File: config.mk
export PLATFORM = ihp-sg13g2
export DESIGN_NAME = rtc_timekeeper
export DESIGN_NICKNAME = d
export VERILOG_FILES = /design/src/rtl/rtc_timekeeper.sv
export SDC_FILE = /design/constraint.sdc
export NUM_CORES = 1
export LEC_CHECK = 0
export ABC_AREA = 1
export BUFFER_PORTS_ARGS = -buffer_cell sg13g2_buf_2
export CAP_MARGIN = 20
export CORE_UTILIZATION = 41
export CTS_CLUSTER_DIAMETER = 30
export DETAILED_ROUTE_END_ITERATION = 10
export MAX_ROUTING_LAYER = Metal4
export SKIP_LAST_GASP = 1
export SYNTH_ARGS = -nofsm -noshare
export SYNTH_HDL_FRONTEND = slang
export SYNTH_SLANG_ARGS = --single-unit
export TNS_END_PERCENT = 20
File: constraint.sdc
create_clock -name CLK -period 3.2 [get_ports CLK]
set_clock_uncertainty 0.2 [all_clocks]
set_input_delay 0.32 -clock CLK [delete_from_list [all_inputs] [get_ports CLK]]
set_output_delay 0.32 -clock CLK [all_outputs]
set_load 0.01 [all_outputs]
File: src/rtl/rtc_timekeeper.sv
// 24-hour time-of-day counter with 1 Hz prescaler and button-driven set-time edit mode.
// Optional AMPM_DISPLAY_EN adds registered 12-hour HOUR12/PM outputs.
module rtc_timekeeper #(
    parameter int unsigned CLK_HZ  = 1000,
    parameter int unsigned PRESC_W = 16
) (
    input  logic       CLK,
    input  logic       RESETN,
    input  logic [2:0] STATE,
    input  logic       up,
    input  logic       down,
    input  logic       shift,
    input  logic       OK,
    output logic [6:0] HOUR,
    output logic [6:0] MIN,
    output logic [6:0] SEC,
    output logic [1:0] FIELD,
`ifdef AMPM_DISPLAY_EN
    output logic [6:0] HOUR12,
    output logic       PM,
`endif
    output logic       SEC_TICK
);

    localparam logic [PRESC_W-1:0] PrescMax  = PRESC_W'(CLK_HZ - 1);
    localparam logic [6:0]         HourMax   = 7'd23;
    localparam logic [6:0]         MinSecMax = 7'd59;

    function automatic logic [6:0] wrap_inc(input logic [6:0] v, input logic [6:0] max);
        return (v == max) ? 7'd0 : v + 7'd1;
    endfunction

    function automatic logic [6:0] wrap_dec(input logic [6:0] v, input logic [6:0] max);
        return (v == 7'd0) ? max : v - 7'd1;
    endfunction

    logic [PRESC_W-1:0] presc_q, presc_d;
    logic               sec_tick_q, sec_tick_d;
    logic [6:0]         run_h_q, run_h_d, run_m_q, run_m_d, run_s_q, run_s_d;
    logic [6:0]         edit_h_q, edit_h_d, edit_m_q, edit_m_d, edit_s_q, edit_s_d;
    logic [1:0]         field_q, field_d;
    logic [2:0]         state_prev_q, state_prev_d;
    logic [6:0]         hour_q, hour_d, min_q, min_d, sec_q, sec_d;
    logic               tick, in_edit, entry, commit;

    always_comb begin
        in_edit = (STATE == 3'd1);
        entry   = in_edit && (state_prev_q != 3'd1);
        // Buttons are ignored on the entry cycle since the edit registers are still loading.
        commit  = in_edit && !entry && OK;
        tick    = (presc_q == PrescMax);

        presc_d      = (tick || commit) ? '0 : presc_q + PRESC_W'(1);
        sec_tick_d   = tick && !commit;
        state_prev_d = STATE;

        run_h_d = run_h_q;
        run_m_d = run_m_q;
        run_s_d = run_s_q;
        if (commit) begin
            run_h_d = edit_h_q;
            run_m_d = edit_m_q;
            run_s_d = edit_s_q;
        end else if (tick) begin
            run_s_d = wrap_inc(run_s_q, MinSecMax);
            if (run_s_q == MinSecMax) begin
                run_m_d = wrap_inc(run_m_q, MinSecMax);
                if (run_m_q == MinSecMax) begin
                    run_h_d = wrap_inc(run_h_q, HourMax);
                end
            end
        end

        edit_h_d = edit_h_q;
        edit_m_d = edit_m_q;
        edit_s_d = edit_s_q;
        field_d  = field_q;
        if (!in_edit) begin
            field_d = 2'd0;
        end else if (entry) begin
            edit_h_d = run_h_q;
            edit_m_d = run_m_q;
            edit_s_d = run_s_q;
            field_d  = 2'd1;
        end else begin
            if (up != down) begin
                case (field_q)
                    2'd1:    edit_h_d = up ? wrap_inc(edit_h_q, HourMax)
                                           : wrap_dec(edit_h_q, HourMax);
                    2'd2:    edit_m_d = up ? wrap_inc(edit_m_q, MinSecMax)
                                           : wrap_dec(edit_m_q, MinSecMax);
                    2'd3:    edit_s_d = up ? wrap_inc(edit_s_q, MinSecMax)
                                           : wrap_dec(edit_s_q, MinSecMax);
                    default: ;
                endcase
            end
            if (shift) begin
                field_d = (field_q == 2'd3) ? 2'd1 : field_q + 2'd1;
            end
        end

        hour_d = in_edit ? edit_h_d : run_h_d;
        min_d  = in_edit ? edit_m_d : run_m_d;
        sec_d  = in_edit ? edit_s_d : run_s_d;
    end

`ifdef AMPM_DISPLAY_EN
    logic [6:0] hour12_q, hour12_d;
    logic       pm_q, pm_d;

    always_comb begin
        if (hour_d == 7'd0) begin
            hour12_d = 7'd12;
            pm_d     = 1'b0;
        end else if (hour_d < 7'd12) begin
            hour12_d = hour_d;
            pm_d     = 1'b0;
        end else if (hour_d == 7'd12) begin
            hour12_d = 7'd12;
            pm_d     = 1'b1;
        end else begin
            hour12_d = hour_d - 7'd12;
            pm_d     = 1'b1;
        end
    end

    always_ff @(posedge CLK) begin
        if (!RESETN) begin
            hour12_q <= 7'd12;
            pm_q     <= 1'b0;
        end else begin
            hour12_q <= hour12_d;
            pm_q     <= pm_d;
        end
    end

    assign HOUR12 = hour12_q;
    assign PM     = pm_q;
`endif

    always_ff @(posedge CLK) begin
        if (!RESETN) begin
            presc_q      <= '0;
            sec_tick_q   <= 1'b0;
            run_h_q      <= 7'd0;
            run_m_q      <= 7'd0;
            run_s_q      <= 7'd0;
            edit_h_q     <= 7'd0;
            edit_m_q     <= 7'd0;
            edit_s_q     <= 7'd0;
            field_q      <= 2'd0;
            state_prev_q <= 3'd0;
            hour_q       <= 7'd0;
            min_q        <= 7'd0;
            sec_q        <= 7'd0;
        end else begin
            presc_q      <= presc_d;
            sec_tick_q   <= sec_tick_d;
            run_h_q      <= run_h_d;
            run_m_q      <= run_m_d;
            run_s_q      <= run_s_d;
            edit_h_q     <= edit_h_d;
            edit_m_q     <= edit_m_d;
            edit_s_q     <= edit_s_d;
            field_q      <= field_d;
            state_prev_q <= state_prev_d;
            hour_q       <= hour_d;
            min_q        <= min_d;
            sec_q        <= sec_d;
        end
    end

    assign HOUR     = hour_q;
    assign MIN      = min_q;
    assign SEC      = sec_q;
    assign FIELD    = field_q;
    assign SEC_TICK = sec_tick_q;

endmodule
== Yosys cells after proc, flatten, opt, wreduce, memory -nomap -nowiden ==
Cells that the tools add are included.
Storage, ports and cells
  flip-flop bits (word level): 85
  input bits: 9
  logic and storage cells: 93
Cells by class
  $add $sub $neg: 11
  equal/unequal tests: 13
  mux-type cells: 39
  bitwise logic cells: 2
  reduce and logical (&&, ||, !) cells: 14
Operators by type and width (number)
  two-way mux 7 bit: 36
  adder 7 x 1 -> 7 bit, second input constant: 6
  equality test 7 x 6 -> 1 bit, second input constant: 4
  logical NOT 7 bit: 3
  subtractor 7 x 1 -> 7 bit, second input constant: 3
  adder 16 x 1 -> 16 bit, second input constant: 1
  equality test 16 x 10 -> 1 bit, second input constant: 1
  equality test 7 x 5 -> 1 bit, second input constant: 2
  equality test 2 bit, second input constant: 2
  logical AND 1 bit: 4
  equality test 3 x 1 -> 1 bit, second input constant: 1
  != test 3 x 1 -> 1 bit, second input constant: 1
  OR reduction 3 bit: 1
  adder 2 x 1 -> 2 bit, second input constant: 1
  equality test 2 x 1 -> 1 bit, second input constant: 1
  logical NOT 1 bit: 2
  two-way mux 1 bit: 2
  two-way mux 2 bit: 1
  NOT 1 bit: 2
  AND reduction 2 bit: 1
  nonzero test 2 bit: 1
  OR reduction 2 bit: 1
  logical OR 1 bit: 1
  != test 1 bit: 1

== Depth between registers and ports, before layout ==
Gate-level depths: netlist of run 1.
  depth in word-level cells: 8
  mapped depth: 13
  mapped depth without buffers: 13

== Worst setup path after synthesis of run 1 ==
Ideal clock, no wire load.
  path type: input to register
  start point: input port STATE[1]
  end point: register min_q[1], in the netlist MIN[1]
  arrival: 1.207 ns
  slack: 1.672 ns
  stages: 11
  cell sequence: nor2_1 -> and2_1 -> buf_2 -> nand2_1 -> nor2b_2 -> buf_4 -> inv_2 -> buf_2 -> o21ai_1 -> nand3_1 -> nand2_1
On the way
  longest elaborated chain between the ends: 7
  elaborated cells between the ends (all ways): 9
  those cells by class: eq/ne (1); mux (4); reduce/logical (4)
RTL lines
  from (decl): line 9  | input logic [2:0] STATE,
  equality test 3 x 1 -> 1 bit (*): line 47  | in_edit = (STATE == 3'd1);
  logical AND 1 bit: line 48  | entry = in_edit && (state_prev_q != 3'd1);
  logical NOT 1 bit: line 50  | commit = in_edit && !entry && OK;
  logical AND 1 bit (2 in series): line 50
  two-way mux 7 bit: line 60  | if (commit) begin
  two-way mux 7 bit (*): line 103  | min_d = in_edit ? edit_m_d : run_m_d;
  to (signal assigned): line 168  | min_q <= min_d;
  to (decl): line 43  | logic [6:0] hour_q, hour_d, min_q, min_d, sec_q, sec_d;
Mark *: on every way between the ends. The rest lies on a longest branch, timed or not.
A chain may end at the register's enable or synchronous reset.

== Worst setup path after layout of run 1 ==
  start point: input port STATE[1]
  end point: register hour_q[4], in the netlist HOUR[4]
On the way
  longest elaborated chain between the ends: 7
  elaborated cells between the ends (all ways): 9
  those cells by class: eq/ne (1); mux (4); reduce/logical (4)
RTL lines
  equality test 3 x 1 -> 1 bit (*): line 47
  logical AND 1 bit: line 48
  logical NOT 1 bit: line 50
  logical AND 1 bit (2 in series): line 50
  two-way mux 7 bit: line 60
  two-way mux 7 bit (*): line 102  | hour_d = in_edit ? edit_h_d : run_h_d;
  to (signal assigned): line 167  | hour_q <= hour_d;
  to (decl): line 43
Marks and branches as above.

==> results of run 1 <==
[report_power, final]
part | total (mW) | internal, mW | switching, mW
combinational | 0.0681 | 0.0171 | 0.0508
clock | 1.11 | 0.759 | 0.352
sequential | 1.45 | 1.45 | 0.00310
[worst paths after layout]
| path | startpoint | to | cells past startpoint |
|---|---|---|---|
| setup / recovery | STATE[1] | HOUR[4] | 15 |
| hold / removal | shift | FIELD[1] | 3 |
| setup reg to reg | state_prev_q[0] | HOUR[4] | 13 |
| hold reg to reg | presc_q[0] | presc_q[0] | 1 |
[timing repair]
action,4_1_cts,5_1_grt
setup buffers,0,0
hold buffers,3,0
hold endpoints to repair,3,0
[state kept, by name, summed over array words and instances (netlist names)]
signal        flops
SEC_TICK          1
run_m_q           7
state_prev_q      3
edit_m_q          7
edit_s_q          7
presc_q          16
FIELD             2
HOUR              7
run_s_q           7
MIN               7
edit_h_q          7
SEC               7
run_h_q           7
[worst max-delay path: stages]
cell and delay, ns:
dlygate4sd3_1 0.36, buf_2 0.08, nor2_1 0.06, and2_1 0.19, nand2_1 0.21, nor2b_2 0.21, buf_1 0.19, inv_2 0.10
buf_1 0.17, nand3_1 0.08, nor2_1 0.04, a21oi_1 0.07, a21oi_1 0.10, nand2_1 0.06, nand2_1 0.06
[kinds of logic after synthesis]
logic type,after synthesis,synth area share (%)
XOR/XNOR,19,2.99
flip-flops,85,45.2
AND/OR/NAND/NOR,335,30.1
other,1,0.0788
buffers and inverters,114,7.58
AO/OA/AOI/OAI,138,14.1
[layer usage]
metal   share of wire (%)  track usage [%]  up-vias
Metal4                5.3                0        0
Metal1                  -                -     2524
Metal5                  0                -        -
Metal3                 44             12.5      187
Metal2                 51             19.5     2174
[area by class of cell]
cell class	count	area [um2]	area share [%]
tie	85	617	5.65
sequential	85	4160	38.1
inverter	87	481	4.40
timing repair buffer	58	506	4.63
clock inverter	11	59.9	0.548
multi-input combinational	492	4350	39.8
clock buffer	17	749	6.86
[stage by stage]
step	utilization [%]	hold WS, ns	instances	instance area [um2]	setup WS, ns
3_3_place_gp	45.7	0.0696	804	10100	0.996
5_1_grt	49.6	0.0312	835	10900	0.752
6_report	49.6	0.0353	835	10900	0.882
4_1_cts	49.6	0.00788	835	10900	0.914
3_5_place_dp	45.7	0.0763	804	10100	0.959
2_1_floorplan	-	0.0576	776	9820	1.67
[cells in the final DEF (no fill, tap or decap), drive strengths merged]
cell | netlist | final
xnor2 | 18 | 18
nand3b | 3 | 3
dlygate4sd3 | 0 | 3
nand3 | 43 | 43
xor2 | 1 | 1
buf | 27 | 72
nand2 | 130 | 130
a21oi | 57 | 57
nand4 | 8 | 8
a22oi | 14 | 14
nor2b | 6 | 6
and3 | 2 | 2
o21ai | 62 | 62
nand2b | 18 | 18
inv | 87 | 98
dfrbpq | 85 | 85
nor3 | 35 | 35
nor4 | 4 | 4
tiehi | 1 | 85
a21o | 5 | 5
and2 | 12 | 12
nor2 | 74 | 74
==> metrics.cfg, run 1 <==
[outcome]
run_status=finished with violations
violations=fanout limit

[yosys]
yosys-top-cells-count=nand2_1 (125), dfrbpq_1 (85), inv_1 (83)
ys_top_cells_by_area=dfrbpq_1 (45%), nand2_1 (9.8%), o21ai_1 (6.1%), a21oi_1 (5.6%), nor2_1 (5.4%)
synth_cells=692
synth_top_cell_area_share_pct=45.2
netlist_area_um2=9220
synth_flop_cell=dfrbpq_1
synth_seq_area_share_pct=45.2
yosys.area.top_type=dfrbpq_1
yosysWarnings=1
yosysUniqueCellTypes=28
synth.most_common_cell=nand2_1
ys_ff_latch=85
avgSynthCellArea_um2=13.3

[power]
power_density_nw_per_um2=241
leakagePower_nw=737
vdd_drop_max_mv=7.97
power.total_mw=2.63

[worst_setup_path]
crit_type=in -> reg
end_kind=flop
required_ns=3.18
crit_fanout=8
start_kind=input pin
crit_arrival_ns=2.30
regToRegSetupSlack_ns=1.20

[global_route]
grt_max_degree=17
grt_pass1_vias=4894
grt_usage_pct=10.8
grt_pass1_wl_mm=30.3
grt_overflow=0
antenna_found_initial=0

[floorplanning]
die_h_um=185
tap-cell-count=0
io_pins=33
design.core.area_um2=22000
start_util_pct=41.9
die-area_um2=34200
die_x_um=185
rows=39

[drt]
wl_metal3_mm=8.29
viasPerCell=5.85
drt_iter0_drc=229
drc_errors=0
dr.pass1.iters=4
drtAntennaViolNets=0
num_vias=4885
dr_wl_metal4_mm=1.00
routedLengthmetal2_mm=9.53
drt_wl_total_mm=18.8
wire_per_inst_um=22.5

[final_layout]
diodes=0
fill_cells=1329
drive_above_1_share_pct=8.14
nNetsFinal=835
area_growth_pct=18.5

[sta]
period_minus_slack_ns=2.32
rsz0062_at_grt=no
worst_slew_pin_slew_ns=0.429
tns_ns=0
fmax_ghz=0.431
slew_headroom_pct=82.9
drv_slew=0
finalHoldViolCount=0
setup_viol=0
drv_fanout=1
post-route-period-util_pct=72.4

[flow_run]
drv_cap=0

[clock_network]
h-tree-depth=4
cts_made_buffers=17
cts_tree=done
cts_resized=0
root_buffer=buf_8
clk_latency_ns=0.30
cts_buffer_depth=2
cts_sinks=85
clkTransAtPathRegs_ns=0.03

[placed_design]
io_buffers=32
routabilityCongestion=0.617
dp_hpwl_mm=15.0

[worst_hold_path]
hold_path.class=in -> reg

No activity file was read; power rests on OpenSTA's default activity.
==> inputs of run 2 (changes only) <==
==> constraint.sdc (replaced) <==
create_clock -name CLK -period 2 [get_ports CLK]
set_clock_uncertainty 0.2 [all_clocks]
set_input_delay 0.2 -clock CLK [delete_from_list [all_inputs] [get_ports CLK]]
set_output_delay 0.2 -clock CLK [all_outputs]
set_load 0.01 [all_outputs]
==> metrics.cfg, run 2 (same netlist as run 1, synthesis figures left out) <==
[worst_setup_path]
cpMostUsedCell=nand2_1  ; unchanged
start_kind=input pin  ; unchanged
crit_type=in -> reg  ; unchanged
required_ns=1.97  ; was 3.18 ns
worst-path-buf-inv=4  ; was 5
crit_arrival_ns=1.86  ; was 2.30 ns
slowest_stage=dlygate4sd3_1  ; unchanged
r2r-start=presc_q[15]  ; was state_prev_q[0]
critPathTopFamily=buffers and inverters  ; was simple AND/OR/NAND/NOR gates
r2r_end=presc_q[4]  ; was HOUR[4]
crit_fanout=7  ; was 8
end_kind=flop  ; unchanged
r2r.worst_path.cells=11  ; was 13
cp_slowest_stage_delay_ns=0.36  ; about the same
regToRegSetupSlack_ns=0.26  ; was 1.20 ns
crit_chain=dlygate4sd3_1 -> buf_2 -> nor2_1 -> and2_1 -> nand2_1 -> nor2b_2 -> buf_1 -> buf_1 -> nand2_1 -> a21oi_1 -> nand2_1 -> nand2_1  ; was dlygate4sd3_1 -> buf_2 -> nor2_1 -> and2_1 -> nand2_1 -> nor2b_2 -> buf_1 -> inv_2 -> buf_1 -> nand3_1 -> nor2_1 -> a21oi_1 -> a21oi_1 -> nand2_1 -> nand2_1

[worst_hold_path]
holdPathEnd=presc_q[0]  ; was FIELD[1]
hold_depth=1  ; was 3
hold_path.class=reg -> reg  ; was in -> reg
hold_path_startpoint=presc_q[0]  ; was shift

[floorplanning]
die_x_um=185  ; unchanged
tap-cell-count=0  ; unchanged
rows=39  ; unchanged
die-area_um2=34200  ; unchanged
design.core.area_um2=22000  ; unchanged
io_pins=33  ; unchanged
die_h_um=185  ; unchanged
start_util_pct=41.9  ; unchanged

[final_layout]
fin_util_pct=49.9  ; was 49.6%
layout_commonest_cell=nand2_1  ; unchanged
largest-register=presc_q  ; unchanged
diodes=0  ; unchanged
area_growth_pct=19.2  ; was 18.5%
drive_above_1_share_pct=8.32  ; was 8.14%
fill_cells=1320  ; was 1329
mostFrequentLayoutCells=nand2_1 (125), inv_1 (93), dfrbpq_1 (85), tiehi (85), nor2_1 (69)  ; was nand2_1 (125), inv_1 (94), dfrbpq_1 (85), tiehi (85), nor2_1 (69)
largest_reg_flops=16  ; unchanged
fin_cells=841  ; was 835
nNetsFinal=841  ; was 835

[drt]
wire_per_inst_um=22.6  ; was 22.5 um
drtAntennaViolNets=0  ; unchanged
routedLengthmetal2_mm=9.59  ; was 9.53 mm
drt_wl_total_mm=19.0  ; was 18.8 mm
wl_metal3_mm=8.38  ; was 8.29 mm
dr_wl_metal4_mm=1.06  ; was 1.00 mm
drt_iter0_drc=309  ; was 229
dr.pass1.iters=4  ; unchanged
viasPerCell=5.80  ; was 5.85
drc_errors=0  ; unchanged
num_vias=4877  ; was 4885

[placed_design]
dp_hpwl_mm=14.9  ; was 15.0 mm
routabilityCongestion=0.605  ; was 0.617
io_buffers=32  ; unchanged
dp.cells=808  ; was 804

[global_route]
grt_usage_pct=10.8  ; about the same
metal4_usage_pct=0.210  ; was 0%
grt_pass1_vias=4959  ; was 4894
metal2_usage_pct=19.3  ; was 19.5%
grt_max_degree=17  ; unchanged
grt_most_used_layer=Metal2  ; unchanged
grt_overflow=0  ; unchanged
grt_pass1_wl_mm=30.8  ; was 30.3 mm
antenna_found_initial=0  ; unchanged
grtUsagemetal3_pct=12.4  ; was 12.5%

[sta]
period_minus_slack_ns=1.89
slew_headroom_pct=88.0  ; was 82.9%
tns_ns=0  ; unchanged
fmax_ghz=0.530
finalHoldViolCount=0  ; unchanged
drv_slew=0  ; unchanged
setup_viol=0  ; unchanged
post-route-period-util_pct=94.4
worst_slew_pin_slew_ns=0.301  ; was 0.429 ns
drv_fanout=1  ; unchanged
rsz0062_at_grt=yes  ; was no

[power]
vdd_drop_max_mv=6.38  ; was 7.97 mV
internal_power_mw=3.56  ; was 2.22 mW
clockPowerShare_pct=42.3  ; about the same
power_density_nw_per_um2=384  ; was 241 nW/um2
leakagePower_nw=735  ; was 737 nW
netSwitchingPower_mw=0.657  ; was 0.406 mW
power_frac_comb_pct=2.7  ; was 2.6%
seqPwrFrac_pct=55.1  ; was 55.2%
power.share.switching_pct=15.6  ; was 15.4%

[clock_network]
clk_latency_ns=0.30  ; about the same
clkTransAtPathRegs_ns=0.03  ; about the same
root_buffer=buf_8  ; unchanged
h-tree-depth=4  ; unchanged
cts_setup_buffers=0  ; unchanged
cts_made_buffers=17  ; unchanged
cts_tree=done  ; unchanged
cts_buffer_depth=2  ; unchanged
cts_sinks=85  ; unchanged

[flow_run]
drv_cap=0  ; unchanged

[outcome]
run_status=finished with violations  ; unchanged
violations=fanout limit  ; unchanged

-- run 2: repair_timing --
item | CTS | global route
setup endpoints to repair | 0 | 4
hold buffers | 5 | 0
gates resized for setup | 0 | 1
hold endpoints to repair | 5 | 0
-- run 2: worst register-to-register path, stage by stage, from the launching register on --
cell and delay (ns):
dfrbpq_1 0.20, nor2_1 0.14, nand2_1 0.08, nor2b_1 0.06, nand2_1 0.07, nor2_1 0.23, nor2_1 0.18, inv_1 0.06
nor2_1 0.08, inv_2 0.10, buf_1 0.16, nor3_1 0.07
-- run 2: worst max path at each step --
stage	cells past startpoint	slack (ns)	from	endpoint
final	12	0.11	STATE[1]	SEC[4]
after global routing	12	-0.03	STATE[1]	SEC[4]
after CTS	12	0.16	STATE[2]	edit_s_q[4]
after detailed placement	11	0.22	STATE[1]	SEC[3]
after global placement	11	0.23	STATE[1]	SEC[3]
after floorplan	13	0.54	presc_q[0]	presc_q[15]
-- run 2: power by group through the flow --
stage	Combinational, mW	Clock, mW	Sequential (mW)
6_report	0.112	1.78	2.32
5_1_grt	0.127	1.89	2.32
4_1_cts	0.110	1.82	2.32
3_5_place_dp	0.103	0	2.34
3_3_place_gp	0.102	0	2.34
2_1_floorplan	0.0677	0	2.34
-- run 2: area by class of cell --
type | count | area (um2) | share of cell area [%]
inverters | 87 | 483 | 4.39
multi-input cells | 492 | 4350 | 39.5
repair buffers | 64 | 570 | 5.18
clock buffers | 17 | 749 | 6.82
tie cells | 85 | 617 | 5.61
flip-flops and latches | 85 | 4160 | 37.9
clock inverters | 11 | 59.9 | 0.545
-- run 2: metal layers --
layer / vias up / part of all wire [%]
Metal5: - / 0
Metal4: 0 / 5.6
Metal3: 177 / 44
Metal2: 2169 / 50
Metal1: 2531 / -
-- run 2: metrics by stage --
step	setup slack [ns]	power, mW	hold WS (ns)	area (um2)
detailed placement	0.220	2.45	0.0828	10100
global route	-0.0278	4.33	0.120	11000
CTS	0.158	4.25	0.0750	11000
global placement	0.226	2.44	0.0740	10100
floorplan	0.542	2.41	0.0576	9820
finish	0.113	4.22	0.0894	11000
==> inputs of run 3 (changes only) <==
--- a/config.mk
+++ b/config.mk
@@ -8,10 +8,13 @@
 export ABC_AREA = 1
 export BUFFER_PORTS_ARGS = -buffer_cell sg13g2_buf_2
 export CAP_MARGIN = 20
+export CELL_PAD_IN_SITES_DETAIL_PLACEMENT = 0
+export CELL_PAD_IN_SITES_GLOBAL_PLACEMENT = 1
 export CORE_UTILIZATION = 41
 export CTS_CLUSTER_DIAMETER = 30
 export DETAILED_ROUTE_END_ITERATION = 10
 export MAX_ROUTING_LAYER = Metal4
+export PLACE_DENSITY_LB_ADDON = 0.1
 export SKIP_LAST_GASP = 1
 export SYNTH_ARGS = -nofsm -noshare
 export SYNTH_HDL_FRONTEND = slang
==> metrics.cfg, run 3 (same netlist as run 1, synthesis figures left out) <==
[drt]
drtAntennaViolNets=0  ; unchanged
dr.pass1.iters=5  ; was 4
drc_errors=0  ; unchanged
viasPerCell=5.73  ; was 5.80
num_vias=4823  ; was 4877
wire_per_inst_um=23.1  ; was 22.6 um
drt_iter0_drc=356  ; was 309
drt_wl_total_mm=19.4  ; was 19.0 mm

[sta]
setup_viol=0  ; unchanged
post-route-period-util_pct=91.8  ; was 94.4%
finalHoldViolCount=0  ; unchanged
slew_headroom_pct=89.2  ; was 88.0%
drv_slew=0  ; unchanged
rsz0062_at_grt=yes  ; unchanged
fmax_ghz=0.545  ; was 0.530 GHz
period_minus_slack_ns=1.84  ; was 1.89 ns
drv_fanout=1  ; unchanged
worst_slew_pin_slew_ns=0.272  ; was 0.301 ns

[floorplanning]
start_util_pct=41.9  ; unchanged
die-area_um2=34200  ; unchanged
die_x_um=185  ; unchanged
io_pins=33  ; unchanged
design.core.area_um2=22000  ; unchanged
die_h_um=185  ; unchanged
tap-cell-count=0  ; unchanged
rows=39  ; unchanged

[worst_setup_path]
crit_arrival_ns=1.80  ; was 1.86 ns
crit_fanout=8  ; was 7
start_kind=input pin  ; unchanged
crit_path_start=STATE[1]  ; unchanged
regToRegSetupSlack_ns=0.22  ; was 0.26 ns
cpMostUsedCell=nor2_1  ; was nand2_1
cp_slowest_stage_delay_ns=0.34  ; was 0.36 ns
end_kind=flop  ; unchanged
slowest_stage=dlygate4sd3_1  ; unchanged
critPathTopFamily=simple AND/OR/NAND/NOR gates  ; was buffers and inverters
crit_chain=dlygate4sd3_1 -> buf_2 -> nor2_1 -> and2_1 -> nand2_1 -> nor2b_2 -> nor2_1 -> inv_1 -> nor2_1 -> inv_2 -> buf_1 -> nor3_1  ; was dlygate4sd3_1 -> buf_2 -> nor2_1 -> and2_1 -> nand2_1 -> nor2b_2 -> buf_1 -> buf_1 -> nand2_1 -> a21oi_1 -> nand2_1 -> nand2_1
r2r-start=presc_q[0]  ; was presc_q[15]
r2r.worst_path.cells=12  ; was 11
r2r_end=HOUR[4]  ; was presc_q[4]
worst-path-buf-inv=5  ; was 4
required_ns=1.97  ; about the same
crit_type=in -> reg  ; unchanged

[clock_network]
h-tree-depth=4  ; unchanged
cts_sinks=85  ; unchanged
cts_buffer_depth=2  ; unchanged
cts_tree=done  ; unchanged
cts_made_buffers=17  ; unchanged
clk_latency_ns=0.30  ; about the same
cts_setup_buffers=0  ; unchanged
clkTransAtPathRegs_ns=0.03  ; about the same
root_buffer=buf_8  ; unchanged

[placed_design]
dp_hpwl_mm=15.4  ; was 14.9 mm
dp.cells=809  ; was 808
io_buffers=32  ; unchanged
placed_cell_area_um2=10100  ; about the same
routabilityCongestion=0.599  ; was 0.605

[power]
power_density_nw_per_um2=383  ; was 384 nW/um2
leakagePower_nw=726  ; was 735 nW
power.total_mw=4.22  ; about the same
vdd_drop_max_mv=10.2  ; was 6.38 mV

[global_route]
grt_pass1_wl_mm=30.7  ; was 30.8 mm
grt_usage_pct=11.1  ; was 10.8%
grt_max_degree=17  ; unchanged
grt_overflow=0  ; unchanged
antenna_found_initial=0  ; unchanged
grt_pass1_vias=4753  ; was 4959

[final_layout]
diodes=0  ; unchanged
nNetsFinal=842  ; was 841
layout_commonest_cell=nand2_1  ; unchanged
drive_above_1_share_pct=8.43  ; was 8.32%
final_area_um2=11000  ; about the same
fin_cells=842  ; was 841
mostFrequentLayoutCells=nand2_1 (125), inv_1 (94), dfrbpq_1 (85), tiehi (85), nor2_1 (69)  ; was nand2_1 (125), inv_1 (93), dfrbpq_1 (85), tiehi (85), nor2_1 (69)
largest-register=presc_q  ; unchanged
area_growth_pct=19.3  ; was 19.2%
largest_reg_flops=16  ; unchanged

[outcome]
violations=fanout limit  ; unchanged
run_status=finished with violations  ; unchanged

[worst_hold_path]
holdPathEnd=run_h_q[3]  ; was presc_q[0]
hold_path.class=in -> reg  ; was reg -> reg
hold_path_startpoint=OK  ; was presc_q[0]
hold_depth=4  ; was 1

[flow_run]
drv_cap=0  ; unchanged

run 3: area by class of cell:
cell class / count / area [um2]
Fill cell: 1351 / 11000
Multi-Input combinational cell: 492 / 4350
Sequential cell: 85 / 4160
Clock buffer: 17 / 749
Tie cell: 85 / 617
Timing Repair Buffer: 65 / 581
Inverter: 87 / 481
Clock inverter: 11 / 59.9
run 3: where the power goes:
group / internal, mW / switching, mW
clock network: 1.21 / 0.566
registers: 2.32 / 0.00498
logic: 0.0301 / 0.0838
total: 3.56 / 0.654
run 3: layer usage:
metal   routed length, um  up-vias  track usage [%]
Metal5                  0        -                -
Metal4                932        0            0.368
Metal3               8780      146             13.1
Metal2               9720     2138             19.3
Metal1                  -     2539                -
run 3: worst max-delay path by stage:
stage | to | slack (ns) | cells past startpoint
finish | presc_q[6] | 0.16 | 12
CTS | HOUR[4] | 0.13 | 13
global placement | HOUR[4] | 0.27 | 12
floorplan | presc_q[15] | 0.54 | 13
detailed placement | HOUR[4] | 0.18 | 12
global route | presc_q[6] | -0.02 | 12
run 3: what timing repair did:
| action | 4_1_cts | 5_1_grt |
|---|---|---|
| gates resized for setup | 0 | 2 |
| hold endpoints to repair | 9 | 0 |
| endpoints found under the setup margin | 0 | 9 |
| hold buffers | 5 | 0 |
run 3: tightest hold or removal path, delay by kind of cell:
family	cells	cell delay, ns
buffers and inverters	1	0.07
AOI/OAI and AO/OA	1	0.06
and+or+nand+nor	2	0.14
run 3: per-stage QoR:
step	setup TNS (ns)	setup WS [ns]	utilization, %	hold WS, ns
floorplan	0	0.542	-	0.0576
global placement	0	0.274	45.9	0.0692
finish	0	0.164	50.0	0.0160
CTS	0	0.129	50.0	0.00903
global route	-0.0388	-0.0162	50.0	0.0191
detailed placement	0	0.181	45.9	0.106
